==> src/rtl/conv_encoder_12_4.sv <==
// Rate-1/2 K=3 (7,5 octal) zero-tail convolutional encoder for 4-bit messages.
// Serial symbol pairs and a 12-bit parallel codeword; define ENC_SELFCHECK_EN for a table-based self-check.
module conv_encoder_12_4 (
  input  logic        clk,
  input  logic        rst,
  input  logic [3:0]  data_in,
  input  logic        data_valid,
  output logic        data_ready,
  output logic [1:0]  sym_out,
  output logic        sym_valid,
  output logic [11:0] codeword,
  output logic        cw_valid,
  output logic        cw_err
);

  typedef enum logic [1:0] {IDLE, ENC, FLUSH} state_t;

  state_t      state;
  state_t      state_next;
  logic [2:0]  cnt;
  logic        s1;
  logic        s0;
  logic [9:0]  acc;
  logic [3:0]  msg;
  logic        u;
  logic        c0;
  logic        c1;
  logic        accept;
  logic        last;
  logic [11:0] cw_full;

  assign data_ready = (state == IDLE) && !rst;
  assign accept     = data_valid && data_ready;
  // Message is sent MSB first; the flush cycles shift in the two zero tail bits.
  assign u          = (state == ENC) ? msg[2'd3 - cnt[1:0]] : 1'b0;
  assign c0         = u ^ s1 ^ s0;
  assign c1         = u ^ s0;
  assign last       = (state == FLUSH) && (cnt == 3'd5);
  assign cw_full    = {acc, c0, c1};

  always_ff @(posedge clk) begin
    if (rst) state <= IDLE;
    else     state <= state_next;
  end

  always_comb begin
    state_next = state;
    case (state)
      IDLE:    if (accept) state_next = ENC;
      ENC:     if (cnt == 3'd3) state_next = FLUSH;
      FLUSH:   if (cnt == 3'd5) state_next = IDLE;
      default: state_next = IDLE;
    endcase
  end

  always_ff @(posedge clk) begin
    if (rst) begin
      msg       <= '0;
      cnt       <= '0;
      s1        <= 1'b0;
      s0        <= 1'b0;
      acc       <= '0;
      sym_out   <= '0;
      sym_valid <= 1'b0;
      codeword  <= '0;
      cw_valid  <= 1'b0;
    end else begin
      sym_valid <= 1'b0;
      cw_valid  <= 1'b0;
      if (state == IDLE) begin
        if (accept) begin
          msg <= data_in;
          s1  <= 1'b0;
          s0  <= 1'b0;
          acc <= '0;
          cnt <= '0;
        end
      end else begin
        sym_out   <= {c0, c1};
        sym_valid <= 1'b1;
        acc       <= {acc[7:0], c0, c1};
        s1        <= u;
        s0        <= s1;
        cnt       <= cnt + 3'd1;
        if (last) begin
          codeword <= cw_full;
          cw_valid <= 1'b1;
        end
      end
    end
  end

`ifdef ENC_SELFCHECK_EN
  // Each entry is the XOR of the generator rows selected by the message bits.
  localparam logic [11:0] CW_TABLE [16] = '{
    12'h000, 12'h03B, 12'h0EC, 12'h0D7,
    12'h3B0, 12'h38B, 12'h35C, 12'h367,
    12'hEC0, 12'hEFB, 12'hE2C, 12'hE17,
    12'hD70, 12'hD4B, 12'hD9C, 12'hDA7
  };

  always_ff @(posedge clk) begin
    if (rst) cw_err <= 1'b0;
    else     cw_err <= last && (cw_full != CW_TABLE[msg]);
  end
`else
  assign cw_err = 1'b0;
`endif

endmodule

==> config.mk <==
export PLATFORM = asap7
export DESIGN_NAME = conv_encoder_12_4
export DESIGN_NICKNAME = d
export VERILOG_FILES = /design/src/rtl/conv_encoder_12_4.sv
export SDC_FILE = /design/constraint.sdc
export NUM_CORES = 1
export LEC_CHECK = 0
export ABC_CLOCK_PERIOD_IN_PS = 630
export BUFFER_PORTS_ARGS = -buffer_cell BUFx2_ASAP7_75t_R
export CORE_AREA = 1 1 8.2 8.4
export CORNER = WC
export CTS_CLUSTER_SIZE = 20
export DETAILED_ROUTE_END_ITERATION = 10
export DIE_AREA = 0 0 9.2 9.4
export PLACE_DENSITY = 0.77
export SLEW_MARGIN = 20
export SYNTH_ARGS = -nofsm -noshare
export SYNTH_HDL_FRONTEND = slang
export SYNTH_SLANG_ARGS = --single-unit
==> constraint.sdc <==
# times in ps, capacitances in fF
create_clock -name clk -period 630 [get_ports clk]
set_input_delay 31.5 -clock clk [delete_from_list [all_inputs] [get_ports clk]]
set_output_delay 31.5 -clock clk [all_outputs]
set_load 0.5 [all_outputs]
==> impl_results.md <==
* Unrepaired setup endpoints after global routing: false
* Most common cell after layout, fill and taps aside: DFFHQNx1
* Hold crit path type: primary input to register
* N_diodes at 0
* Total Routing Usage GR at 5.392%
* Worst Path Max Fanout at 25
* Logic gate share of total power at 10.1%
* Row count at 27
* Critical Path Max Stage Delay at 121 ps
* Die area at 86.48 sq um
* Net Count, Synth at 212
* Worst vdd ir at 869.1 uV
* Gr ovfl total at 0
* Largest net degree at the start of global routing at 30
* Core footprint at 51.96 sq um
* Area Growth Syn to Fin at -0.4327%
* Pre-CTS setup slack at 227.6 ps
* Clock latency on the worst-skew pair at 78 ps
* Starting Density at 51.99%
* Critical path's slowest cell: DFFHQNx1
* Final WS setup at 213.5 ps
* Sw Ratio at 25.25%
* Final #Nets at 208
* Drt total wl at 361 um
* Global-route wire length before repair at 597 um
* Die W at 9.200 um
* M2 wire length at 151 um
* NetSw at 0.02392 mW
* Fmax at 2401 MHz
* Synthesis-stage register bit count at 37
* Routed len/inst at 1.410 um
* Clock power frac at 29.6%
* Slew Viols, Final at 0
* CTS root buffer: BUFx2
* Seq. cell area at 10.79 sq um
* MaxCap Viol Count at 0
* CP top delay family: flip-flops
* Max-slew headroom at 48.06%
* Distinct cells, synth at 29
* DRC viols at 0
* Synthesis Warnings at 1
* Worst Clk Skew at 7.354 ps
* Max Buffers Root-to-Sink at 2
* Setup crit end kind: register
* Pint at 0.07048 mW
* Worst setup SP type: register
* Pwr per Cell Area at 3521 nW/um^2
* Avg Inst Size Synth at 0.1318 sq um
* Leak pwr at 326.9 nW
* Status: complete, no violations
* Critical-path cell list: INVx4, OR5x1, BUFx2, NAND2x1, OA211x2
* Routed M4 length at 25 um
* Fin crit share at 66.11%
* I/O pins at 25
* Fin Setup TNS at 0 ps
* Setup violations, final at 0
* Most frequent cells in the layout: DFFHQNx1, BUFx2, INVx1, NAND2x1, OA211x2
* Required time worst endpoint at 685 ps
* Seq/Total Area, Yosys at 39.94%
* WP data arrival at 472 ps
* Syn Inst Count at 205
* Clock transition at path regs at 52 ps
* Clock Sinks at 37
* Vias in the first global route at 1393
* Cell Area, Synth at 27.02 sq um
* H-tree levels at 2
* CTS Buf Count at 5
* Share of power burned in registers at 60.4%
* Vias per cell at 5.961
* Layout cell share with drive strength beyond 1 at 34.65%
* Chip height at 9.400 um
* Final Hold Fails at 0
* Worst slew pin tran at 166.2 ps
* Starting DRT DRC Count at 46
* Tmin final at 416.5 ps
* CP bufs+invs at 2
* Final Wtd Congestion at 0.4809
* M3 Wirelength at 169 um
* Worst Path Class, Setup: register to register
* HPWL after detailed placement at 250 um
* CTS tree: done
* Fillers at 295
* Vias at 1526
* Multi-input gate area at 9.783 sq um
* Routed Antenna Nets at 0
* TritonRoute pass-1 iters at 2
* IO buf count at 23
-- cell type report --
| cell class | count | share of cell area (%) |
|---|---|---|
| sequential | 37 | 40.11 |
| clock inverter | 1 | 0.2710 |
| tap | 54 | 5.854 |
| clock buffer | 7 | 2.060 |
| timing repair buffer | 32 | 9.106 |
| tie | 1 | 0.1626 |
| inverter | 35 | 6.070 |
| multi-input combinational | 89 | 36.37 |
-- timing repair --
action / in CTS / in global routing
hold buffers: 5 / 1
hold endpoints to repair: 8 / 1
setup endpoints to repair: 0 / 0
setup buffers: 0 / 0
gates resized for setup: 0 / 0
-- synthesized netlist by cell type (all sizes together) --
library cell	number	area, sq um
AO211	4	0.9331
AND2	5	0.4374
OR2	1	0.08748
XOR2	1	0.1604
AO32	14	1.633
AND3	4	0.3499
OR3	5	0.4374
DFFHQN	37	10.79
TIELO	1	0.04374
AO21	3	0.2624
OA211	16	1.866
NAND2	20	1.750
AOI22	1	0.1458
AND4	1	0.1021
INV	35	1.633
NOR2	4	0.3499
AOI211	1	0.1750
BUF	43	4.768
AO221	2	0.2916
OA21	1	0.1021
OR5	1	0.1166
AOI21	5	0.5832
-- worst paths after layout --
kind,startpoint,cells after the start,slack (ps),endpoint
worst max-delay path,cnt[1],5,214,codeword[0]
worst min-delay path,rst,3,5,cnt[0]
worst max register to register,cnt[1],5,214,codeword[0]
worst min register to register,acc[8],2,94,acc[8]
-- layer usage --
metal	vias to the layer above	track usage (%)	share of wire [%]
M4	17	2.329	6.9
M7	-	0	0
M1	641	-	-
M6	0	0	0
M3	69	10.30	47
M2	799	11.36	42
M5	0	2.439	3.9
-- power groups by stage --
| stage | Combinational (mW) | Sequential (mW) | Clock, mW |
|---|---|---|---|
| 3_5_place_dp | 0.00870 | 0.0596 | 0 |
| 2_1_floorplan | 0.00936 | 0.0590 | 0 |
| 4_1_cts | 0.00913 | 0.0572 | 0.0283 |
| 3_3_place_gp | 0.00863 | 0.0596 | 0 |
| 5_1_grt | 0.0100 | 0.0573 | 0.0299 |
| 6_report | 0.00952 | 0.0572 | 0.0280 |
-- stage by stage --
stage,cell area (sq um),utilization (%),std cells,hold slack [ps],power [mW]
floorplan,27.02,-,205,48.96,0.06832
global placement,25.57,49.21,240,74.81,0.06820
detailed placement,25.57,49.21,240,76.10,0.06829
CTS,26.56,51.12,253,1.363,0.09462
global route,26.90,51.77,256,2.679,0.09717
finish,26.90,51.77,256,5.392,0.09472
-- sequential cells by signal (all words and copies together), names as in the netlist --
register / count
codeword: 12
acc: 10
msg: 4
cnt: 3
state: 2
sym_out: 2
cw_valid: 1
s0: 1
s1: 1
sym_valid: 1
-- cells by family after synthesis --
family / after synthesis / share of synthesized area (%)
AO/OA/AOI/OAI: 47 / 22.18
XOR/XNOR: 1 / 0.5936
other: 1 / 0.1619
buffers and inverters: 78 / 23.69
AND/OR/NAND/NOR: 41 / 13.44
flip-flops: 37 / 39.94
-- worst register-to-register path, stage by stage, from the launching register on --
cell	delay [ps]
DFFHQNx1	121
INVx4	33
OR5x1	75
BUFx2	79
NAND2x1	43
OA211x2	44
(Power assumes the default switching activity.)
